The PDK used here is ASAP7 with modified .lib files: the timing, capacitance and power values were changed, while the .lef, .gds and wire RC files are unchanged. All results below are for the modified .lib, and differ from what the original PDK gives.

### src/rtl/cpu_run_ctrl_if.sv
// Bundle of load/dump streams, CPU bus, RAM port and run status around cpu_run_ctrl.
// The slave view belongs to the controller; the master view belongs to its surroundings.
interface cpu_run_ctrl_if #(
    parameter int ADDR_W = 6,
    parameter int CNT_W  = 16
);
    logic              start_load;
    logic              start_dump;
    logic              load_valid;
    logic [7:0]        load_data;
    logic              load_last;
    logic              load_ready;
    logic              dump_valid;
    logic [7:0]        dump_data;
    logic              dump_last;
    logic              dump_ready;
    logic              cpu_reset;
    logic [ADDR_W-1:0] cpu_addr;
    logic              cpu_rw;
    logic [7:0]        cpu_data_out;
    logic [7:0]        cpu_data_in;
    logic [ADDR_W-1:0] ram_addr;
    logic              ram_we;
    logic [7:0]        ram_wdata;
    logic [7:0]        ram_rdata;
    logic              busy;
    logic              done;
    logic              timeout;
    logic [ADDR_W-1:0] halt_pc;
    logic [CNT_W-1:0]  cycle_count;

    modport slave (
        input  start_load, start_dump, load_valid, load_data, load_last, dump_ready,
        input  cpu_addr, cpu_rw, cpu_data_out, ram_rdata,
        output load_ready, dump_valid, dump_data, dump_last, cpu_reset, cpu_data_in,
        output ram_addr, ram_we, ram_wdata, busy, done, timeout, halt_pc, cycle_count
    );

    modport master (
        output start_load, start_dump, load_valid, load_data, load_last, dump_ready,
        output cpu_addr, cpu_rw, cpu_data_out, ram_rdata,
        input  load_ready, dump_valid, dump_data, dump_last, cpu_reset, cpu_data_in,
        input  ram_addr, ram_we, ram_wdata, busy, done, timeout, halt_pc, cycle_count
    );
endinterface

### src/rtl/cpu_run_ctrl.sv
// Load / run / dump sequencer for the accumulator CPU; owns the RAM port and
// decides when the CPU has halted (sustained reads of one address) or timed out.
module cpu_run_ctrl #(
    parameter int          ADDR_W      = 6,
    parameter int          CNT_W       = 16,
    parameter int unsigned MAX_CYCLES  = (2 ** CNT_W) - 1,
    parameter int          HALT_STABLE = 6
) (
    input logic          clk,
    input logic          reset,
    cpu_run_ctrl_if.slave bus
);
    localparam int                ST_W     = $clog2(HALT_STABLE + 1);
    localparam logic [ADDR_W-1:0] PTR_LAST = {ADDR_W{1'b1}};
    localparam logic [CNT_W-1:0]  CNT_MAX  = CNT_W'(MAX_CYCLES);

    typedef enum logic [2:0] {
        S_IDLE     = 3'd0,
        S_LOAD     = 3'd1,
        S_RUN      = 3'd2,
        S_HALTED   = 3'd3,
        S_DUMP_RD  = 3'd4,
        S_DUMP_OUT = 3'd5
    } state_t;

    state_t            state_q, state_d;
    logic [ADDR_W-1:0] ptr_q, ptr_d;
    logic [ST_W-1:0]   stable_q, stable_d;
    logic [ADDR_W-1:0] prev_addr_q, prev_addr_d;
    logic [CNT_W-1:0]  cycle_count_q, cycle_count_d;
    logic              timeout_q, timeout_d;
    logic [ADDR_W-1:0] halt_pc_q, halt_pc_d;
    logic              cpu_reset_q, cpu_reset_d;
    logic              load_acc_s;

    assign load_acc_s = (state_q == S_LOAD) && bus.load_valid;

    // Next-state and next-register computation for the whole sequencer.
    always_comb begin
        state_d       = state_q;
        ptr_d         = ptr_q;
        stable_d      = '0;
        prev_addr_d   = bus.cpu_addr;
        cycle_count_d = cycle_count_q;
        timeout_d     = timeout_q;
        halt_pc_d     = halt_pc_q;
        case (state_q)
            S_IDLE: begin
                if (bus.start_load) begin
                    state_d       = S_LOAD;
                    ptr_d         = '0;
                    cycle_count_d = '0;
                    timeout_d     = 1'b0;
                end else begin
                    state_d = S_IDLE;
                end
            end
            S_LOAD: begin
                if (load_acc_s) begin
                    // The pointer saturates at the top address instead of wrapping.
                    if (ptr_q != PTR_LAST) begin
                        ptr_d = ptr_q + ADDR_W'(1);
                    end else begin
                        ptr_d = ptr_q;
                    end
                    if (bus.load_last || (ptr_q == PTR_LAST)) begin
                        state_d = S_RUN;
                    end else begin
                        state_d = S_LOAD;
                    end
                end else begin
                    state_d = S_LOAD;
                end
            end
            S_RUN: begin
                cycle_count_d = cycle_count_q + CNT_W'(1);
                if (bus.cpu_rw && (bus.cpu_addr == prev_addr_q)) begin
                    stable_d = stable_q + ST_W'(1);
                end else begin
                    stable_d = '0;
                end
                // A halt detected on the budget's last cycle still counts as a halt.
                if (stable_d == ST_W'(HALT_STABLE)) begin
                    state_d   = S_HALTED;
                    halt_pc_d = bus.cpu_addr;
                    timeout_d = 1'b0;
                end else if (cycle_count_d == CNT_MAX) begin
                    state_d   = S_HALTED;
                    halt_pc_d = bus.cpu_addr;
                    timeout_d = 1'b1;
                end else begin
                    state_d = S_RUN;
                end
            end
            S_HALTED: begin
                if (bus.start_load) begin
                    state_d       = S_LOAD;
                    ptr_d         = '0;
                    cycle_count_d = '0;
                    timeout_d     = 1'b0;
                end else if (bus.start_dump) begin
                    state_d = S_DUMP_RD;
                    ptr_d   = '0;
                end else begin
                    state_d = S_HALTED;
                end
            end
            S_DUMP_RD: begin
                state_d = S_DUMP_OUT;
            end
            S_DUMP_OUT: begin
                if (bus.dump_ready) begin
                    if (ptr_q == PTR_LAST) begin
                        state_d = S_HALTED;
                    end else begin
                        state_d = S_DUMP_RD;
                        ptr_d   = ptr_q + ADDR_W'(1);
                    end
                end else begin
                    state_d = S_DUMP_OUT;
                end
            end
            default: begin
                state_d = S_IDLE;
            end
        endcase
        cpu_reset_d = (state_d != S_RUN);
    end

    // Sequencer state registers with synchronous reset.
    always_ff @(posedge clk) begin
        if (reset) begin
            state_q       <= S_IDLE;
            ptr_q         <= '0;
            stable_q      <= '0;
            prev_addr_q   <= '0;
            cycle_count_q <= '0;
            timeout_q     <= 1'b0;
            halt_pc_q     <= '0;
            cpu_reset_q   <= 1'b1;
        end else begin
            state_q       <= state_d;
            ptr_q         <= ptr_d;
            stable_q      <= stable_d;
            prev_addr_q   <= prev_addr_d;
            cycle_count_q <= cycle_count_d;
            timeout_q     <= timeout_d;
            halt_pc_q     <= halt_pc_d;
            cpu_reset_q   <= cpu_reset_d;
        end
    end

    // RAM port ownership: the CPU drives it only while running.
    always_comb begin
        if (state_q == S_RUN) begin
            bus.ram_addr  = bus.cpu_addr;
            bus.ram_we    = ~bus.cpu_rw;
            bus.ram_wdata = bus.cpu_data_out;
        end else begin
            bus.ram_addr  = ptr_q;
            bus.ram_we    = load_acc_s;
            bus.ram_wdata = (state_q == S_LOAD) ? bus.load_data : 8'h00;
        end
    end

    assign bus.load_ready  = (state_q == S_LOAD);
    assign bus.dump_valid  = (state_q == S_DUMP_OUT);
    assign bus.dump_data   = bus.ram_rdata;
    assign bus.dump_last   = (state_q == S_DUMP_OUT) && (ptr_q == PTR_LAST);
    assign bus.cpu_reset   = cpu_reset_q;
    assign bus.cpu_data_in = bus.ram_rdata;
    assign bus.busy        = (state_q == S_LOAD) || (state_q == S_RUN) ||
                             (state_q == S_DUMP_RD) || (state_q == S_DUMP_OUT);
    assign bus.done        = (state_q == S_HALTED) || (state_q == S_DUMP_RD) ||
                             (state_q == S_DUMP_OUT);
    assign bus.timeout     = timeout_q;
    assign bus.halt_pc     = halt_pc_q;
    assign bus.cycle_count = cycle_count_q;
endmodule
### src/flat_wrapper.sv
// flat-port wrapper written by rule: the top's interface ports become plain ports
module cpu_run_ctrl_flat 
#(
    parameter int          ADDR_W      = 6,
    parameter int          CNT_W       = 16,
    parameter int unsigned MAX_CYCLES  = (2 ** CNT_W) - 1,
    parameter int          HALT_STABLE = 6
)
  (clk, reset, bus_start_load, bus_start_dump, bus_load_valid, bus_load_data, bus_load_last, bus_dump_ready, bus_cpu_addr, bus_cpu_rw, bus_cpu_data_out, bus_ram_rdata, bus_load_ready, bus_dump_valid, bus_dump_data, bus_dump_last, bus_cpu_reset, bus_cpu_data_in, bus_ram_addr, bus_ram_we, bus_ram_wdata, bus_busy, bus_done, bus_timeout, bus_halt_pc, bus_cycle_count);
  cpu_run_ctrl_if #(.ADDR_W(ADDR_W), .CNT_W(CNT_W)) bus_i ();
  input logic clk;
  input logic reset;
  input wire logic [$bits(bus_i.start_load)-1:0] bus_start_load;
  input wire logic [$bits(bus_i.start_dump)-1:0] bus_start_dump;
  input wire logic [$bits(bus_i.load_valid)-1:0] bus_load_valid;
  input wire logic [$bits(bus_i.load_data)-1:0] bus_load_data;
  input wire logic [$bits(bus_i.load_last)-1:0] bus_load_last;
  input wire logic [$bits(bus_i.dump_ready)-1:0] bus_dump_ready;
  input wire logic [$bits(bus_i.cpu_addr)-1:0] bus_cpu_addr;
  input wire logic [$bits(bus_i.cpu_rw)-1:0] bus_cpu_rw;
  input wire logic [$bits(bus_i.cpu_data_out)-1:0] bus_cpu_data_out;
  input wire logic [$bits(bus_i.ram_rdata)-1:0] bus_ram_rdata;
  output wire logic [$bits(bus_i.load_ready)-1:0] bus_load_ready;
  output wire logic [$bits(bus_i.dump_valid)-1:0] bus_dump_valid;
  output wire logic [$bits(bus_i.dump_data)-1:0] bus_dump_data;
  output wire logic [$bits(bus_i.dump_last)-1:0] bus_dump_last;
  output wire logic [$bits(bus_i.cpu_reset)-1:0] bus_cpu_reset;
  output wire logic [$bits(bus_i.cpu_data_in)-1:0] bus_cpu_data_in;
  output wire logic [$bits(bus_i.ram_addr)-1:0] bus_ram_addr;
  output wire logic [$bits(bus_i.ram_we)-1:0] bus_ram_we;
  output wire logic [$bits(bus_i.ram_wdata)-1:0] bus_ram_wdata;
  output wire logic [$bits(bus_i.busy)-1:0] bus_busy;
  output wire logic [$bits(bus_i.done)-1:0] bus_done;
  output wire logic [$bits(bus_i.timeout)-1:0] bus_timeout;
  output wire logic [$bits(bus_i.halt_pc)-1:0] bus_halt_pc;
  output wire logic [$bits(bus_i.cycle_count)-1:0] bus_cycle_count;
  assign bus_i.start_load = bus_start_load;
  assign bus_i.start_dump = bus_start_dump;
  assign bus_i.load_valid = bus_load_valid;
  assign bus_i.load_data = bus_load_data;
  assign bus_i.load_last = bus_load_last;
  assign bus_i.dump_ready = bus_dump_ready;
  assign bus_i.cpu_addr = bus_cpu_addr;
  assign bus_i.cpu_rw = bus_cpu_rw;
  assign bus_i.cpu_data_out = bus_cpu_data_out;
  assign bus_i.ram_rdata = bus_ram_rdata;
  assign bus_load_ready = bus_i.load_ready;
  assign bus_dump_valid = bus_i.dump_valid;
  assign bus_dump_data = bus_i.dump_data;
  assign bus_dump_last = bus_i.dump_last;
  assign bus_cpu_reset = bus_i.cpu_reset;
  assign bus_cpu_data_in = bus_i.cpu_data_in;
  assign bus_ram_addr = bus_i.ram_addr;
  assign bus_ram_we = bus_i.ram_we;
  assign bus_ram_wdata = bus_i.ram_wdata;
  assign bus_busy = bus_i.busy;
  assign bus_done = bus_i.done;
  assign bus_timeout = bus_i.timeout;
  assign bus_halt_pc = bus_i.halt_pc;
  assign bus_cycle_count = bus_i.cycle_count;
  cpu_run_ctrl #(.ADDR_W(ADDR_W), .CNT_W(CNT_W), .MAX_CYCLES(MAX_CYCLES), .HALT_STABLE(HALT_STABLE)) u_core (.clk(clk), .reset(reset), .bus(bus_i));
endmodule
### config.mk
export PLATFORM = asap7
export DESIGN_NAME = cpu_run_ctrl_flat
export DESIGN_NICKNAME = d
export VERILOG_FILES = /design/src/rtl/cpu_run_ctrl_if.sv /design/src/rtl/cpu_run_ctrl.sv /design/src/flat_wrapper.sv
export SDC_FILE = /design/constraint.sdc
export NUM_CORES = 1
export LEC_CHECK = 0
export BUFFER_PORTS_ARGS = -buffer_cell BUFx2_ASAP7_75t_R
export CAP_MARGIN = 30
export CORE_ASPECT_RATIO = 0.8
export CORE_MARGIN = 1.2
export CORE_UTILIZATION = 28
export CORNER = TC
export CTS_CLUSTER_SIZE = 30
export DETAILED_ROUTE_END_ITERATION = 16
export GPL_ROUTABILITY_DRIVEN = 1
export HOLD_SLACK_MARGIN = 3.0
export SLEW_MARGIN = 20
export SYNTH_ARGS = -nofsm -noshare
export SYNTH_HDL_FRONTEND = slang
export SYNTH_SLANG_ARGS = --single-unit
export TC_NLDM_LIB_FILES = /design/modified/asap7sc7p5t_AO_RVT_TT_nldm_211120.lib /design/modified/asap7sc7p5t_INVBUF_RVT_TT_nldm_220122.lib /design/modified/asap7sc7p5t_OA_RVT_TT_nldm_211120.lib /design/modified/asap7sc7p5t_SIMPLE_RVT_TT_nldm_211120.lib /design/modified/asap7sc7p5t_SEQ_RVT_TT_nldm_220123.lib
export TNS_END_PERCENT = 20
### constraint.sdc
# times in ps, capacitances in fF
create_clock -name clk -period 1280 [get_ports clk]
set_input_delay 192 -clock clk [delete_from_list [all_inputs] [get_ports clk]]
set_output_delay 192 -clock clk [all_outputs]
set_load 1 [all_outputs]
### asap7_excerpts/config.mk
# From asap7/config.mk (excerpt)
# A value set with ?= is a default, which the design's own settings replace.
export DONT_USE_CELLS          = *x1p*_ASAP7* *xp*_ASAP7*
export DONT_USE_CELLS          += SDF* ICG*
export PLACE_DENSITY ?= 0.60
export MIN_ROUTING_LAYER       ?= M2
export MIN_CLK_ROUTING_LAYER   ?= M4
export MAX_ROUTING_LAYER       ?= M7
### asap7_excerpts/tech.lef
# From asap7/lef/asap7_tech_1x_201209.lef (excerpt)
LAYER M1
  TYPE ROUTING ;
  DIRECTION VERTICAL ;
  PITCH 0.036 ;
  WIDTH 0.018 ;
END M1
LAYER M2
  TYPE ROUTING ;
  DIRECTION HORIZONTAL ;
  WIDTH 0.018 ;
  PITCH 0.045 0.036 ;
END M2
LAYER M3
  TYPE ROUTING ;
  DIRECTION VERTICAL ;
  PITCH 0.036 ;
  WIDTH 0.018 ;
END M3
LAYER M4
  TYPE ROUTING ;
  DIRECTION HORIZONTAL ;
  PITCH 0.048 ;
  WIDTH 0.024 ;
END M4
LAYER M5
  TYPE ROUTING ;
  DIRECTION VERTICAL ;
  PITCH 0.048 ;
  WIDTH 0.024 ;
END M5
LAYER M6
  TYPE ROUTING ;
  DIRECTION HORIZONTAL ;
  PITCH 0.064 ;
  WIDTH 0.032 ;
END M6
LAYER M7
  TYPE ROUTING ;
  DIRECTION VERTICAL ;
  PITCH 0.064 ;
  WIDTH 0.032 ;
  TYPE ROUTING ;
  DIRECTION VERTICAL ;
END M7
# From asap7/lef/asap7sc7p5t_28_R_1x_220121a.lef (excerpt)
SITE asap7sc7p5t
  CLASS CORE ;
  SIZE 0.054 BY 0.270 ;
END asap7sc7p5t
### asap7_excerpts/setRC.tcl
# From asap7/setRC.tcl (excerpt)
# kohm/um and fF/um, for estimates until the routed wires are extracted.
set_layer_rc -layer M2 -resistance 4.62311E-02 -capacitance 1.84542E-01
set_layer_rc -layer M3 -resistance 3.63251E-02 -capacitance 1.53955E-01
set_layer_rc -layer M4 -resistance 2.03083E-02 -capacitance 1.89434E-01
set_layer_rc -layer M5 -resistance 1.93005E-02 -capacitance 1.71593E-01
set_layer_rc -layer M6 -resistance 1.18619E-02 -capacitance 1.76146E-01
set_layer_rc -layer M7 -resistance 1.25311E-02 -capacitance 1.47030E-01
set_wire_rc -signal -resistance 3.23151E-02 -capacitance 1.73323E-01
set_wire_rc -clock -resistance 5.13971E-02 -capacitance 1.44549E-01
### asap7_excerpts/modified/cells.lib
/* modified .lib (not the original values) */
/* Excerpt of the modified library that the flow read. Cells: for some kinds of gate, the type with
   the most instances after synthesis of the first run. It also covers part of the worst setup path
   after layout of the first run. Delay tables are given for some arcs of that path, cut to the rows
   and columns near its slews and loads. Where several tables fit an arc's edges, the slowest sets
   its delay; tables that set no delay on this path are left out. The other tables are samples, cut
   to their first index points. Units and nominal conditions, the same in each file, are given once.
   Everything else is left out. */
/* /design/modified/asap7sc7p5t_AO_RVT_TT_nldm_211120.lib (modified) */
library (asap7sc7p5t_AO_RVT_TT_nldm_211120) {
  delay_model : table_lookup;
  capacitive_load_unit (1,ff);
  leakage_power_unit : "1pW";
  time_unit : "1ps";
  voltage_unit : "1V";
  nom_voltage : 0.7;
  lu_table_template (delay_template_7x7_x1) {
    variable_1 : input_net_transition;
    variable_2 : total_output_net_capacitance;
  }
  power_lut_template (power_template_7x7_x1) {
    variable_1 : input_transition_time;
    variable_2 : total_output_net_capacitance;
  }
  cell (AO21x1_ASAP7_75t_R) {
    area : 0.08748;
    leakage_power () {
      value : 88.5731;
    }
    pin (Y) {
      direction : output;
      function : "(A1 * A2) + (B)";
      max_capacitance : 46.08;
      internal_power () {
        related_pin : "B";
        when : "(!A1 * !A2)";
        rise_power (power_template_7x7_x1) {
          index_1 ("5, 10, 20");
          index_2 ("0.72, 1.44");
          values ( \
            "0.0838898, 0.0872546", \
            "0.080437, 0.0836117", \
            "0.0770539, 0.0797296" \
          );
        }
      }
    }
    pin (A1) {
      direction : input;
      capacitance : 0.478181;
    }
    pin (A2) {
      direction : input;
      capacitance : 0.490217;
    }
    pin (B) {
      direction : input;
      capacitance : 0.490834;
    }
  }
  cell (AO32x1_ASAP7_75t_R) {
    area : 0.11664;
    pin (Y) {
      direction : output;
      function : "(A1 * A2 * A3) + (B1 * B2)";
      max_capacitance : 46.08;
      timing () {
        related_pin : "B1";
        timing_sense : positive_unate;
        timing_type : combinational;
        when : "(A1 * A2 * !A3 * B2)";
        cell_fall (delay_template_7x7_x1) {
          index_1 ("160, 320");
          index_2 ("0.72, 1.44");
          values ( \
            "92.9884, 98.7067", \
            "120.695, 127.192" \
          );
        }
      }
    }
    pin (A1) {
      direction : input;
      capacitance : 0.432063;
    }
    pin (A2) {
      direction : input;
      capacitance : 0.35851;
    }
    pin (A3) {
      direction : input;
      capacitance : 0.400181;
    }
    pin (B1) {
      direction : input;
      capacitance : 0.381024;
    }
    pin (B2) {
      direction : input;
      capacitance : 0.344974;
    }
  }
}
/* /design/modified/asap7sc7p5t_INVBUF_RVT_TT_nldm_220122.lib (modified) */
library (asap7sc7p5t_INVBUF_RVT_TT_nldm_211120) {
  lu_table_template (delay_template_7x7_x1) {
    variable_1 : input_net_transition;
    variable_2 : total_output_net_capacitance;
  }
  power_lut_template (power_template_7x7_x1) {
    variable_1 : input_transition_time;
    variable_2 : total_output_net_capacitance;
  }
  cell (BUFx2_ASAP7_75t_R) {
    area : 0.0729;
    leakage_power () {
      value : 95.4982;
    }
    pin (Y) {
      direction : output;
      function : "A";
      max_capacitance : 92.16;
      timing () {
        related_pin : "A";
        timing_sense : positive_unate;
        timing_type : combinational;
        cell_fall (delay_template_7x7_x1) {
          index_1 ("10, 20, 40, 80");
          index_2 ("1.44, 2.88, 5.76");
          values ( \
            "28.6191, 32.9791, 40.4531", \
            "33.8447, 38.0831, 45.462", \
            "42.9852, 47.4587, 54.9621", \
            "55.5939, 60.4135, 68.3031" \
          );
        }
      }
      internal_power () {
        related_pin : "A";
        rise_power (power_template_7x7_x1) {
          index_1 ("5, 10");
          index_2 ("1.44, 2.88, 5.76");
          values ( \
            "0.196386, 0.205778, 0.214258", \
            "0.192267, 0.200879, 0.210483" \
          );
        }
      }
    }
    pin (A) {
      direction : input;
      capacitance : 0.486194;
    }
  }
  cell (INVx1_ASAP7_75t_R) {
    area : 0.04374;
    leakage_power () {
      value : 24.0446;
    }
    pin (Y) {
      direction : output;
      function : "!A";
      max_capacitance : 46.08;
      timing () {
        related_pin : "A";
        timing_sense : negative_unate;
        timing_type : combinational;
        cell_rise (delay_template_7x7_x1) {
          index_1 ("5, 10, 20");
          index_2 ("0.72, 1.44");
          values ( \
            "11.1896, 15.9428", \
            "14.093, 18.8178", \
            "18.781, 24.7351" \
          );
        }
      }
    }
    pin (A) {
      direction : input;
      capacitance : 0.551736;
    }
  }
}
/* /design/modified/asap7sc7p5t_OA_RVT_TT_nldm_211120.lib (modified) */
library (asap7sc7p5t_OA_RVT_TT_nldm_211120) {
  lu_table_template (delay_template_7x7_x1) {
    variable_1 : input_net_transition;
    variable_2 : total_output_net_capacitance;
  }
  cell (OA21x2_ASAP7_75t_R) {
    area : 0.10206;
    leakage_power () {
      value : 119.141;
    }
    pin (Y) {
      direction : output;
      function : "(A1 * B) + (A2 * B)";
      max_capacitance : 92.16;
      timing () {
        related_pin : "A1";
        timing_sense : positive_unate;
        timing_type : combinational;
        cell_rise (delay_template_7x7_x1) {
          index_1 ("5, 10, 20");
          index_2 ("1.44, 2.88");
          values ( \
            "29.8696, 35.092", \
            "32.0233, 37.2422", \
            "36.711, 41.8507" \
          );
        }
      }
    }
    pin (A1) {
      direction : input;
      capacitance : 0.410466;
    }
    pin (A2) {
      direction : input;
      capacitance : 0.432819;
    }
    pin (B) {
      direction : input;
      capacitance : 0.423764;
    }
  }
}
/* /design/modified/asap7sc7p5t_SIMPLE_RVT_TT_nldm_211120.lib (modified) */
library (asap7sc7p5t_SIMPLE_RVT_TT_nldm_211120) {
  lu_table_template (delay_template_7x7_x1) {
    variable_1 : input_net_transition;
    variable_2 : total_output_net_capacitance;
  }
  cell (AND2x2_ASAP7_75t_R) {
    area : 0.08748;
    leakage_power () {
      value : 83.8802;
    }
    pin (Y) {
      direction : output;
      function : "(A * B)";
      max_capacitance : 92.16;
      timing () {
        related_pin : "A";
        timing_sense : positive_unate;
        timing_type : combinational;
        cell_rise (delay_template_7x7_x1) {
          index_1 ("5, 10");
          index_2 ("1.44, 2.88");
          values ( \
            "22.5648, 26.7258", \
            "23.9714, 28.1198" \
          );
        }
      }
    }
    pin (A) {
      direction : input;
      capacitance : 0.502659;
    }
    pin (B) {
      direction : input;
      capacitance : 0.547375;
    }
  }
  cell (MAJx2_ASAP7_75t_R) {
    area : 0.13122;
    leakage_power () {
      value : 190.742;
    }
    pin (Y) {
      direction : output;
      function : "(A * B) + (A * C) + (B * C)";
      max_capacitance : 92.16;
      timing () {
        related_pin : "A";
        timing_sense : positive_unate;
        timing_type : combinational;
        cell_rise (delay_template_7x7_x1) {
          index_1 ("5, 10, 20");
          index_2 ("1.44, 2.88");
          values ( \
            "26.822, 31.5815", \
            "28.6478, 33.3978", \
            "32.6515, 37.3829" \
          );
        }
      }
    }
    pin (A) {
      direction : input;
      capacitance : 0.585666;
    }
    pin (B) {
      direction : input;
      capacitance : 1.10516;
    }
    pin (C) {
      direction : input;
      capacitance : 0.93983;
    }
  }
  cell (NAND2x1_ASAP7_75t_R) {
    area : 0.08748;
    leakage_power () {
      value : 73.9008;
    }
    pin (Y) {
      direction : output;
      function : "(!A) + (!B)";
      max_capacitance : 46.08;
      timing () {
        related_pin : "A";
        timing_sense : negative_unate;
        timing_type : combinational;
        cell_rise (delay_template_7x7_x1) {
          index_1 ("80, 160, 320");
          index_2 ("2.88, 5.76, 11.52");
          values ( \
            "58.8958, 78.1848, 109.38", \
            "81.1623, 107.854, 148.503", \
            "113.344, 149.464, 205.344" \
          );
        }
      }
    }
    pin (A) {
      direction : input;
      capacitance : 1.02979;
    }
    pin (B) {
      direction : input;
      capacitance : 1.02994;
    }
  }
  cell (NOR2x1_ASAP7_75t_R) {
    area : 0.08748;
    leakage_power () {
      value : 37.7489;
    }
    pin (Y) {
      direction : output;
      function : "(!A * !B)";
      max_capacitance : 46.08;
      timing () {
        related_pin : "B";
        timing_sense : negative_unate;
        timing_type : combinational;
        cell_fall (delay_template_7x7_x1) {
          index_1 ("80, 160");
          index_2 ("5.76, 11.52, 23.04, 46.08");
          values ( \
            "76.4631, 109.455, 168.059, 284.492", \
            "103.762, 147.734, 213.463, 329.92" \
          );
        }
      }
    }
    pin (A) {
      direction : input;
      capacitance : 1.00136;
    }
    pin (B) {
      direction : input;
      capacitance : 1.01718;
    }
  }
  cell (OR3x1_ASAP7_75t_R) {
    area : 0.08748;
    leakage_power () {
      value : 45.4418;
    }
    pin (Y) {
      direction : output;
      function : "(A) + (B) + (C)";
      max_capacitance : 46.08;
      timing () {
        related_pin : "A";
        timing_sense : positive_unate;
        timing_type : combinational;
        cell_rise (delay_template_7x7_x1) {
          index_1 ("5, 10, 20");
          index_2 ("0.72, 1.44, 2.88");
          values ( \
            "24.4806, 30.1116, 40.8125", \
            "27.5639, 33.1842, 43.902", \
            "32.8539, 38.4878, 49.2174" \
          );
        }
      }
    }
    pin (A) {
      direction : input;
      capacitance : 0.544188;
    }
    pin (B) {
      direction : input;
      capacitance : 0.508817;
    }
    pin (C) {
      direction : input;
      capacitance : 0.50908;
    }
  }
  cell (XNOR2x2_ASAP7_75t_R) {
    area : 0.16038;
    leakage_power () {
      value : 198.691;
    }
    pin (Y) {
      direction : output;
      function : "(A * B) + (!A * !B)";
      max_capacitance : 92.16;
      timing () {
        related_pin : "A";
        timing_sense : positive_unate;
        timing_type : combinational;
        when : "B";
        cell_rise (delay_template_7x7_x1) {
          index_1 ("5, 10, 20");
          index_2 ("1.44, 2.88, 5.76");
          values ( \
            "40.6663, 47.5293, 59.3153", \
            "42.8104, 49.6725, 61.4609", \
            "46.9853, 53.8247, 65.5691" \
          );
        }
      }
    }
    pin (A) {
      direction : input;
      capacitance : 0.729491;
    }
    pin (B) {
      direction : input;
      capacitance : 0.705261;
    }
  }
}
/* /design/modified/asap7sc7p5t_SEQ_RVT_TT_nldm_220123.lib (modified) */
library (asap7sc7p5t_SEQ_RVT_TT_nldm_220123) {
  lu_table_template (delay_template_7x7) {
    variable_1 : input_net_transition;
    variable_2 : total_output_net_capacitance;
  }
  power_lut_template (passive_power_template_7x1) {
    variable_1 : input_transition_time;
  }
  cell (DFFHQNx1_ASAP7_75t_R) {
    area : 0.2916;
    leakage_power () {
      value : 110.274;
    }
    pin (QN) {
      direction : output;
      function : "IQN";
      max_capacitance : 46.08;
      timing () {
        related_pin : "CLK";
        timing_sense : non_unate;
        timing_type : rising_edge;
        cell_fall (delay_template_7x7) {
          index_1 ("20, 40, 80");
          index_2 ("5.76, 11.52, 23.04");
          values ( \
            "109.229, 138.735, 193.309", \
            "117.28, 146.808, 201.367", \
            "128.361, 157.876, 212.435" \
          );
        }
      }
    }
    pin (CLK) {
      direction : input;
      capacitance : 0.427262;
      internal_power () {
        when : "(!D * !QN)";
        fall_power (passive_power_template_7x1) {
          index_1 ("5, 10");
          values ( \
            "0.723035, 0.71871" \
          );
        }
      }
    }
    pin (D) {
      direction : input;
      capacitance : 0.50294;
    }
    ff (IQN,IQNN) {
      clocked_on : "CLK";
      next_state : "!D";
    }
  }
}
# results with the modified .lib
* Cells and area after synthesis of the first run, for the excerpt's cell types
Instances and area:
- BUFx2 | count 57, area 4.155 sq um
- INVx1 | count 43, area 1.881 sq um
- DFFHQNx1 | count 42, area 12.247 sq um
- AO21x1 | count 27, area 2.362 sq um
- OR3x1 | count 22, area 1.925 sq um
- AO32x1 | count 19, area 2.216 sq um
- AND2x2 | count 17, area 1.487 sq um
- NOR2x1 | count 13, area 1.137 sq um
- OA21x2 | count 11, area 1.123 sq um
- NAND2x1 | count 10, area 0.875 sq um
- XNOR2x2 | count 6, area 0.962 sq um
- MAJx2 | count 1, area 0.131 sq um
- other types (20) | count 75, area 8.486 sq um
- total | count 343, area 38.987 sq um

* Slew, load and delay along the final worst setup path of the first run
Extracted parasitics: loads include the wires, and delays are computed at the effective capacitance, not at the whole load.
Launch: path kind flip-flop to output port, launch clock arrival 81.6 ps
Arc by arc:
- DFFHQNx1 | arc CLK->QN, edge in and out rise->fall, wire delay to the input 0.0 ps, input transition 34.6 ps, fanout 19, load 12.38 fF, arc delay 147.2 ps, arrival at the output 228.8 ps
- NAND2x1 | arc A->Y, edge in and out fall->rise, wire delay to the input 1.6 ps, input transition 143.3 ps, fanout 6, load 4.17 fF, arc delay 87.6 ps, arrival at the output 317.9 ps
- NOR2x1 | arc B->Y, edge in and out rise->fall, wire delay to the input 0.2 ps, input transition 99.5 ps, fanout 24, load 15.18 fF, arc delay 136.7 ps, arrival at the output 454.9 ps
- AO32x1 | arc B1->Y, edge in and out fall->fall, wire delay to the input 3.1 ps, input transition 196.4 ps, fanout 1, load 0.79 fF, arc delay 99.8 ps, arrival at the output 557.8 ps
- BUFx2 | arc A->Y, edge in and out fall->fall, wire delay to the input 0.1 ps, input transition 24.4 ps, fanout 1, load 1.28 fF, arc delay 35.3 ps, arrival at the output 593.2 ps
End of the path: arrival time 593.4 ps, data required time 1088.0 ps, slack 494.6 ps

# results with the modified .lib
==> results of run 1 <==
[metrics by stage]
step                      hold WS, ps  std cells  utilization, %  total power, mW  setup WS [ps]
after CTS                       84.70        440           32.32           0.1044          497.7
after global placement          85.82        432           31.23          0.06721          612.7
final                           82.88        440           32.32           0.1041          494.6
after floorplan                 75.83        343               -          0.06528          687.6
after global routing            91.09        440           32.32           0.1066          464.1
after detailed placement        85.51        432           31.23          0.06738          595.8
[synth_stat cells, types with 3 or more instances]
cell / n
AND2x2: 17
AND3x1: 16
AO21x1: 27
AO21x2: 6
AO32x1: 19
AOI21x1: 3
BUFx2: 57
BUFx3: 3
DFFHQNx1: 42
INVx1: 43
NAND2x1: 10
NOR2x1: 13
NOR3x1: 4
OA211x2: 3
OA21x2: 11
OAI21x1: 7
OR2x2: 8
OR3x1: 22
OR4x1: 4
OR5x1: 8
XNOR2x2: 6
[metal layers]
layer / share of wire (%) / vias to the layer above
M3: 44 / 183
M2: 42 / 1611
M6: 0 / 0
M7: 0 / -
M1: - / 1180
M4: 9.8 / 54
M5: 3.7 / 6
[registers in the layout (all words and copies together), names as in the netlist]
register	count
u_core.prev_addr_q	6
u_core.state_q	3
u_core.bus.cpu_reset	1
u_core.stable_q	3
u_core.bus.timeout	1
u_core.ptr_q	6
u_core.bus.cycle_count	16
u_core.bus.halt_pc	6
[logic make-up (layout without fill, tap and decap cells)]
group | after synthesis | after routing | share of synthesized area (%)
adder cells (fa/ha/maj) | 1 | 1 | 0.3366
AND/OR/NAND/NOR | 106 | 106 | 25.73
XOR/XNOR | 7 | 7 | 2.880
AO/OA/AOI/OAI | 83 | 83 | 23.11
flip-flops | 42 | 42 | 31.41
buffers and inverters | 104 | 125 | 16.53
[final cells by class]
class,count,area share (%)
tap,76,5.094
multi-input combinational,197,46.65
clock buffer,7,3.184
inverter,43,4.323
timing repair buffer,74,12.43
sequential,42,28.15
clock inverter,1,0.1676
[worst paths after layout]
| check | from | end |
|---|---|---|
| max | u_core.state_q[2] | bus_ram_wdata[0] |
| min | u_core.bus.timeout | u_core.bus.timeout |
| max reg2reg | u_core.state_q[2] | u_core.bus.cycle_count[6] |
| min reg2reg | u_core.bus.timeout | u_core.bus.timeout |
[worst max-delay path, delay by kind of cell (launching register included)]
kind	cells	cell delay, ps
simple gates	2	224
compound gates	1	100
buf+inv	1	35
flops	1	147
[power groups by stage]
stage | logic [mW] | registers, mW | clock network, mW
after global routing | 0.0145 | 0.0515 | 0.0405
final | 0.0137 | 0.0514 | 0.0390
after floorplan | 0.0125 | 0.0528 | 0
after global placement | 0.0136 | 0.0536 | 0
after CTS | 0.0138 | 0.0514 | 0.0392
after detailed placement | 0.0137 | 0.0537 | 0
==> summary.md, run 1 <==
| Metric | Value |
|---|---|
| Multi-input logic area | `slightly above 20 sq um` |
| Reg2Reg Depth | `6` |
| Diodes inserted | `0` |
| F_max | `~1300 MHz` |
| GRT Max-Usage Layer | `M2` |
| Relative slew margins | `between 20% and 30%` |
| Chip width | `around 16 um` |
| Layout area overhead | `11.59%` |
| P_sw | `roughly 0.021 mW` |
| Die ar. | `between 200 and 250 sq um` |
| Via count | `3034` |
| Core footprint | `roughly 130 sq um` |
| Max-slew violations | `0` |
| Worst Setup Path Type | `register to primary output` |
| Clock insertion delay at the later pin of the skew report | `about 80 ps` |
| Final ANT Viol Nets | `0` |
| #FFs+latches synth | `42` |
| # IOs | `98` |
| Drc violations | `0` |
| M3 Usage GRT | `around a tenth` |
| Crit Path Max Fanout | `24` |
| CTS Buf Count | `5` |
| Routability congestion estimate from global placement | `around 0.56` |
| Row count | `38` |
| Sequential Area | `roughly 12 sq um` |
| Max VDD drop | `around 0.81 mV` |
| Gates resized, CTS repair | `0` |
| # clock sinks | `42` |
| Critical-path cell list | `NAND2x1 > NOR2x1 > AO32x1 > BUFx2` |
| Synth Cell Area | `between 30 and 40 sq um` |
| Pin count of the biggest net entering global routing | `26` |
| Syn nets | `381` |
| Commonest non-fill, non-tap cell in the layout | `BUFx2` |
| Initial core utilization | `around 29%` |
| GRT M2 Usage | `12.07%` |
| Post-CTS Setup Bufs | `0` |
| Clk pwr share | `between 30% and 40%` |
| Distinct cell type count after synthesis | `32` |
| Maxcap violations | `0` |
| Switch share | `between 20% and 30%` |
| Vias per cell | `6.895` |
| 1st-iter DRT viols | `86` |
| # fillers | `between 600 and 700` |
| Async SR Flop Fraction | `0%` |
| Syn Inst Count | `between 300 and 400` |
| Hold Path Class | `register to register` |
| Cell Int Power | `between 0.08 and 0.09 mW` |
| Tcrit/Tclk final | `about three fifths` |
| Status | `finished, final reports clean` |
| Synthesized area per cell | `around 0.11 sq um` |
| Design Area, Final | `about 44 sq um` |
| Share of layout cells above drive strength 1 | `between 30 and 40%` |
| Reg2reg setup slack | `704 ps` |
| GRT overflow | `0` |
| First-pass GRT wire length | `around 1400 um` |
| Top cell type's share of synthesized area | `31.41%` |
| GR Util M4 | `under 10%` |
| WL M2 | `379 um` |
| Startpoint types | `register` |
| M4 WL | `88 um` |
| First-pass detailed-route iteration total | `4` |
| Ys Warns | `1` |
| Post-synth top area cell | `DFFHQNx1` |
| Unrepaired setup endpoints after global routing | `false` |
| Area post-placement | `around 42 sq um` |
| Port bufs | `73` |
| Root Buffer | `BUFx4` |
| TNS Setup | `0 ps` |
| H-tree depth | `2` |
| Final setup viols | `0` |
| Sequential fraction of the synthesis area | `about a third` |
| Dominant synthesized flop cell | `DFFHQNx1` |
| WL final | `between 800 and 900 um` |
| Number of global-route vias before repair | `2844` |
| Hold Path Stages | `1` |
| Combinational power share | `between 10% and 20%` |
| Final Skew | `between 4 and 5 ps` |
| Worst-Margin Slew | `229.0 ps` |
| WL/cell | `2.036 um` |
| Most frequent cells in the layout | `BUFx2 (73), INVx1 (43), DFFHQNx1 (42)` |
| HPWL Detailed | `694.5 um` |
| CTS tree | `done` |
| Pwr dens | `around 2400 nW/um^2` |
| Crit-path max cell delay | `147 ps` |
| Critical-path top delay cell | `DFFHQNx1` |
| Nets | `401` |
| Clock Tree Buf Depth | `2` |
| Synth area leaders | `DFFHQNx1 (31%), BUFx2 (11%), AO21x1 (6.1%)` |
| Worst EP required | `roughly 1100 ps` |
| Hold Violations, Final | `0` |
| Reg power frac | `49.4%` |
| Reg clk slew, reported paths | `between 30 and 40 ps` |
| Chip height | `roughly 13 um` |
| Leak | `24.67 nW` |
| # hold bufs at CTS | `0` |
| CP Data Arrival Time | `~590 ps` |
| Wire length on M3 | `395 um` |
| Minimum clock period | `between 700 and 800 ps` |
| Total GRT Usage | `around 5.2%` |
| Nature of the critical path endpoint | `primary output` |
Note: power is estimated with default switching activity, not from simulation.
==> run 2: changes to the inputs <==
--- a/config.mk
+++ b/config.mk
@@ -5,6 +5,7 @@
 export SDC_FILE = /design/constraint.sdc
 export NUM_CORES = 1
 export LEC_CHECK = 0
+export ABC_AREA = 1
 export BUFFER_PORTS_ARGS = -buffer_cell BUFx2_ASAP7_75t_R
 export CAP_MARGIN = 30
 export CORE_ASPECT_RATIO = 0.8
==> constraint.sdc (replaced) <==
# times in ps, capacitances in fF
create_clock -name clk -period 740 [get_ports clk]
set_input_delay 111 -clock clk [delete_from_list [all_inputs] [get_ports clk]]
set_output_delay 111 -clock clk [all_outputs]
set_load 1 [all_outputs]
# results with the modified .lib
==> run 2 against run 1 <==
  * Worst setup slack got worse by 350 ps
  * Core utilization is 0.37 points lower
  * Wire length increased by 1.1%
  * Worst hold slack got worse by 27 ps
  * Synthesized cell count is 8.2% higher
  * Sequential power is 70% higher
  * Clock-buffer cell count stayed put
  * Critical endpoint is now bus_ram_addr[0]
  * Largest power group unchanged
==> summary.md, run 2 <==
| Metric | Value |
|---|---|
| Pwr Total | `0.1653 mW (+59%)` |
| Core footprint | `147.6 sq um (+9.6%)` |
| Top cell type's share of synthesized area | `28.91% (-2.5 points)` |
| # clock sinks | `42 (unchanged)` |
| Unrepaired setup endpoints after global routing | `false` |
| Relative slew margins | `58.51% (+30 points)` |
| Post-synth top cells | `BUFx2 (51), INVx1 (45), DFFHQNx1 (42)` |
| Minimum clock period | `between 500 and 600 ps` |
| Clock insertion delay at the later pin of the skew report | `83 ps (about the same)` |
| Ys Warns | `1 (unchanged)` |
| Drc violations | `0 (unchanged)` |
| 1st-iter DRT viols | `73 (-15%)` |
| Sequential fraction of the synthesis area | `28.91% (-2.5 points)` |
| Total GRT Usage | `4.991% (-0.24 points)` |
| Reg-to-Reg Start | `u_core.state_q[1]` |
| Post-layout util | `31.95% (-0.37 points)` |
| #FFs+latches synth | `42 (unchanged)` |
| WL final | `906 um (+1.1%)` |
| Layout area overhead | `11.25%` |
| Async SR Flop Fraction | `0% (unchanged)` |
| Tcrit/Tclk final | `about four fifths` |
| Reg2Reg Depth | `6 (unchanged)` |
| Max VDD drop | `1.231 mV (+52%)` |
| # IOs | `98 (unchanged)` |
| Dominant synthesized flop cell | `DFFHQNx1` |
| Die ar. | `216.5 sq um (+7.2%)` |
| Nature of the critical path endpoint | `primary output` |
| Synth Cell Area | `42.37 sq um (+8.7%)` |
| Row count | `40 (+5.3%)` |
| DP Cell Count | `472 (+9.3%)` |
| Pwr dens | `3508 nW/um^2 (+47%)` |
| CTS Buf Count | `5 (unchanged)` |
| Crit Path Max Fanout | `16 (-33%)` |
| Number of global-route vias before repair | `2967 (+4.3%)` |
| Distinct cell type count after synthesis | `27 (-16%)` |
| WHS Endpoint | `u_core.prev_addr_q[4]` |
| Status | `finished, final reports clean` |
| TNS Setup | `0 ps (unchanged)` |
| Setup crit start | `u_core.state_q[1]` |
| Syn nets | `409 (+7.3%)` |
| # hold bufs at CTS | `0 (unchanged)` |
| Chip height | `13.40 um (+3.5%)` |
| H-tree depth | `2 (unchanged)` |
| WHS | `55.49 ps (-27.38 ps)` |
| Clock Tree Buf Depth | `2 (unchanged)` |
| Commonest non-fill, non-tap cell in the layout | `BUFx2` |
| Vias per cell | `6.460 (-6.3%)` |
| Most frequent cells in the layout | `BUFx2 (74), INVx1 (45), DFFHQNx1 (42)` |
| F_max | `approximately 1700 MHz` |
| Final Skew | `5.210 ps (+0.7603 ps)` |
| Max FFs per register | `16 (unchanged)` |
| Reg-to-reg endpoint | `u_core.bus.cycle_count[1]` |
| Post-synth top area cell | `DFFHQNx1` |
| Nets | `437 (+9.0%)` |
| Final setup viols | `0 (unchanged)` |
| Gates resized, CTS repair | `0 (unchanged)` |
| Diodes inserted | `0 (unchanged)` |
| Leak | `26.47 nW (+7.3%)` |
| Startpoint types | `register` |
| Share of layout cells above drive strength 1 | `37.50% (-1.5 points)` |
| First-pass GRT wire length | `1410 um (+2.5%)` |
| CTS tree | `done` |
| GRT overflow | `0 (unchanged)` |
| Most common cell in the synthesized netlist | `BUFx2` |
| Syn Inst Count | `371 (+8.2%)` |
| WL/cell | `1.888 um (-7.3%)` |
| Maxcap violations | `0 (unchanged)` |
| Worst-Margin Slew | `132.8 ps (-96.20 ps)` |
| Hold Violations, Final | `0 (unchanged)` |
| Synthesized area per cell | `0.1142 sq um (+0.47%)` |
| Initial core utilization | `28.72% (-0.24 points)` |
| Port bufs | `73 (unchanged)` |
| Max-slew violations | `0 (unchanged)` |
| CP Data Arrival Time | `489 ps (-104 ps)` |
| Pin count of the biggest net entering global routing | `22 (-15%)` |
| Hold Path Class | `input port to register` |
| Routability congestion estimate from global placement | `0.5482 (-2.9%)` |
| Worst EP required | `629 ps (-459 ps)` |
| Reg clk slew, reported paths | `35 ps (about the same)` |
| Hold Path Stages | `2 (+1)` |
| Root Buffer | `BUFx4` |
| Synth area leaders | `DFFHQNx1 (29%), BUFx2 (8.8%), AND2x2 (6.8%)` |
| HPWL Detailed | `723.7 um (+4.2%)` |
| Worst Setup Path Type | `register to primary output` |
| First-pass detailed-route iteration total | `3 (-1)` |
| Layout Cells excl Fill | `480 (+9.1%)` |
| Chip width | `16.15 um (+3.6%)` |
| Post-CTS Setup Bufs | `0 (unchanged)` |
| Reg2reg setup slack | `202 ps (-502 ps)` |
| Hold Crit Start | `bus_cpu_addr[4]` |
| Final ANT Viol Nets | `0 (unchanged)` |
| Via count | `3101 (+2.2%)` |
[run 2: per-stage QoR]
stage               setup WS (ps)  cell area [sq um]
floorplan                   232.1              42.37
global placement            213.4              46.04
detailed placement          208.5              46.04
CTS                         140.2              47.14
global route                121.8              47.14
finish                      140.1              47.14
[run 2: layout make-up]
cell class | count | area (sq um)
Multi-Input combinational cell | 227 | 23.84
Clock inverter | 1 | 0.07290
Timing Repair Buffer | 74 | 5.409
Tap cell | 80 | 2.333
Fill cell | 686 | 100.4
Clock buffer | 7 | 1.021
Sequential cell | 42 | 12.25
Inverter | 49 | 2.216
[run 2: kinds of logic after synthesis]
kind of cell | count (synthesis) | synth area share [%]
buffers and inverters | 102 | 14.83
AND/OR/NAND/NOR | 141 | 32.45
AO/OA/AOI/OAI | 76 | 20.03
XOR/XNOR | 10 | 3.785
flip-flops | 42 | 28.91
[run 2: per-layer routing]
metal / up-vias / global-route usage (%) / share of wire [%] / wire [um]
M4: 70 / 2.038 / 7.9 / 72
M5: 9 / 2.182 / 6.8 / 62
M3: 156 / 9.175 / 44 / 401
M7: - / 0 / 0 / 0
M6: 0 / 0.1137 / 0.22 / 2
M1: 1235 / - / - / -
M2: 1631 / 11.06 / 41 / 367
[run 2: worst max-delay path by stage]
stage,end,cells after the start
after detailed placement,u_core.bus.halt_pc[1],11
after CTS,bus_ram_addr[0],5
after floorplan,u_core.bus.halt_pc[1],12
after global placement,u_core.bus.cycle_count[10],6
after global routing,bus_ram_addr[0],5
final,bus_ram_addr[0],5
[run 2: worst max-delay path, stage by stage, from the launching register on]
cell and delay, ps:
DFFHQNx1 118, INVx2 65, AND3x2 79, INVx2 55, AO21x1 51, BUFx2 33
[run 2: report_power, final]
part           leakage, nW  internal, mW  total (mW)  switching [mW]
registers             4.44        0.0860      0.0876         0.00156
logic                 21.0        0.0117      0.0249          0.0131
clock network         1.00        0.0308      0.0529          0.0221
==> run 3: changes to the inputs <==
==> constraint.sdc (replaced) <==
# times in ps, capacitances in fF
create_clock -name clk -period 505 [get_ports clk]
set_input_delay 75.75 -clock clk [delete_from_list [all_inputs] [get_ports clk]]
set_output_delay 75.75 -clock clk [all_outputs]
set_load 1 [all_outputs]
# results with the modified .lib
==> run 3 against run 2 <==
  * Via count rose by 4.1%
  * Critical path depth rose by 6
  * Sequential share of layout area fell by 1.3 points
  * Combinational power rose by 58%
  * Clock-buffer cell count did not move
  * Core utilization rose by 1.7 points
  * First-iteration DRC count fell by 34%
  * Worst setup slack got worse by 120 ps
  * Flip-flop and latch count did not move
  * Worst hold slack got worse by 36 ps
  * Global-route usage rose by 0.22 points
  * Clock skew rose by 0.69 ps
  * Critical endpoint is now u_core.bus.halt_pc[2]
  * Largest cell class unchanged
==> summary.md, run 3 (synthesis results as in run 2) <==
| Metric | Value |
|---|---|
| Most frequent cells in the layout | `BUFx2 (73), INVx1 (43), DFFHQNx1 (41)` |
| Combinational power share | `15.5% (+0.5 points)` |
| 1st-iter DRT viols | `48 (-34%)` |
| Worst Setup Path Type | `register to register` |
| P_sw | `0.05596 mW (+52%)` |
| Maxcap violations | `0 (unchanged)` |
| Number of global-route vias before repair | `3064 (+3.3%)` |
| Routability congestion estimate from global placement | `0.5597 (+2.1%)` |
| Cell Int Power | `0.1976 mW (+54%)` |
| Via count | `3227 (+4.1%)` |
| Die ar. | `216.5 sq um (unchanged)` |
| Leak | `29.95 nW (+13%)` |
| Max VDD drop | `1.486 mV (+21%)` |
| Chip width | `16.15 um (unchanged)` |
| Port bufs | `73 (unchanged)` |
| Core footprint | `147.6 sq um (unchanged)` |
| # IOs | `98 (unchanged)` |
| Chip height | `13.40 um (unchanged)` |
| Worst-Margin Slew | `126.0 ps (-6.732 ps)` |
| Place WS | `17.77 ps (-190.7 ps)` |
| Drc violations | `0 (unchanged)` |
| Initial core utilization | `28.72% (unchanged)` |
| HPWL Detailed | `736.4 um (+1.8%)` |
| Status | `finished, final reports clean` |
| WL final | `926 um (+2.2%)` |
| Root Buffer | `BUFx4` |
| Pwr Total | `0.2536 mW (+53%)` |
| Max-slew violations | `0 (unchanged)` |
| Vias per cell | `6.454 (about the same)` |
| WL/cell | `1.852 um (-1.9%)` |
| GRT overflow | `0 (unchanged)` |
| Total GRT Usage | `5.215% (+0.22 points)` |
| Row count | `40 (unchanged)` |
| Pin count of the biggest net entering global routing | `22 (unchanged)` |
| CP Data Arrival Time | `549 ps (+60 ps)` |
| # hold bufs at CTS | `0 (unchanged)` |
| CTS tree | `done` |
| Nets | `457 (+4.6%)` |
| Crit Path Max Fanout | `7 (-9)` |
| Clk pwr share | `34.1% (+2.1 points)` |
| Pwr dens | `5115 nW/um^2 (+46%)` |
| M4 WL | `70 um (-2.8%)` |
| Commonest non-fill, non-tap cell in the layout | `BUFx2` |
| Reg power frac | `50.4% (-2.6 points)` |
| TNS Setup | `0 ps (unchanged)` |
| Reg clk slew, reported paths | `37 ps (+2 ps)` |
| Minimum clock period | `between 400 and 500 ps` |
| Hold Path Class | `input port to register` |
| Final setup viols | `0 (unchanged)` |
| Startpoint types | `register` |
| Relative slew margins | `60.61% (+2.1 points)` |
| H-tree depth | `2 (unchanged)` |
| Setup ws final | `18.78 ps (-121.4 ps)` |
| Switch share | `22.06% (-0.17 points)` |
| Post-layout util | `33.61% (+1.7 points)` |
| Hold Violations, Final | `0 (unchanged)` |
| CTS Buf Count | `5 (unchanged)` |
| F_max | `2057 MHz` |
| # clock sinks | `42 (unchanged)` |
| Max FFs per register | `16 (unchanged)` |
| Unrepaired setup endpoints after global routing | `true` |
| Final ANT Viol Nets | `0 (unchanged)` |
| Clock insertion delay at the later pin of the skew report | `84 ps (about the same)` |
| Layout area overhead | `17.04%` |
| Share of layout cells above drive strength 1 | `41.90% (+4.4 points)` |
| Nature of the critical path endpoint | `register` |
| Worst EP required | `568 ps (-61 ps)` |
| Diodes inserted | `0 (unchanged)` |
| Final Skew | `5.896 ps (+0.6854 ps)` |
| Wire length on M3 | `413 um (+3.0%)` |
| First-pass GRT wire length | `1471 um (+4.3%)` |
| WL M2 | `384 um (+4.6%)` |
| First-pass detailed-route iteration total | `4 (+1)` |
| Tcrit/Tclk final | `between 90 and 100%` |
| Clock Tree Buf Depth | `2 (unchanged)` |
[run 3: per-layer routing]
metal  up-vias  GRT usage (%)  part of all wire (%)
M3         186          9.683                    45
M5           0          2.011                   6.0
M6           0              0                     0
M2        1693          12.04                    41
M1        1276              -                     -
M4          72          1.804                   7.6
M7           -              0                     0
[run 3: path summary, 6_finish.rpt]
kind / startpoint / end / slack [ps] / depth (start not counted)
max: u_core.bus.cycle_count[5] / u_core.bus.halt_pc[2] / 19 / 11
min: bus_cpu_addr[0] / u_core.prev_addr_q[0] / 19 / 2
max reg2reg: u_core.bus.cycle_count[5] / u_core.bus.halt_pc[2] / 19 / 11
min reg2reg: u_core.bus.timeout / u_core.bus.timeout / 86 / 1
[run 3: critical path, stage by stage (launching register included)]
cell and delay (ps):
DFFHQNx1 97, BUFx3 47, NOR2x2 25, AND2x2 36, NAND2x2 17, NAND3x1 22
NOR2x1 37, NAND3x1 40, OAI21x1 37, NAND2x2 49, OAI21x1 31, NOR2x2 22
[run 3: metrics by stage]
stage	cells	hold WS [ps]	instance area, sq um
finish	500	19.37	49.59
CTS	491	17.46	48.27
global placement	482	87.49	46.92
floorplan	371	75.73	42.37
global route	500	13.88	49.59
detailed placement	482	85.88	46.92
[run 3: final cells by class]
class                           instances  area (sq um)
Inverter                               49         2.245
Multi-Input combinational cell        228         24.22
Timing Repair Buffer                   93         7.275
Fill cell                             721         97.96
Clock inverter                          1        0.1021
Sequential cell                        42         12.26
Clock buffer                            7         1.152
Tap cell                               80         2.333
[run 3: power groups by stage]
stage               combinational (mW)  sequential, mW  clock, mW
floorplan                       0.0299           0.133          0
global placement                0.0378           0.134          0
detailed placement              0.0382           0.134          0
CTS                             0.0390           0.128     0.0880
global route                    0.0415           0.128     0.0906
finish                          0.0393           0.128     0.0866
[run 3: timing repair]
| action | in CTS | in global routing |
|---|---|---|
| setup endpoints to repair | 9 | 15 |
| setup buffers | 1 | 8 |
| cloned | 0 | 1 |
| pin swaps | 0 | 10 |
| resized for setup | 1 | 12 |
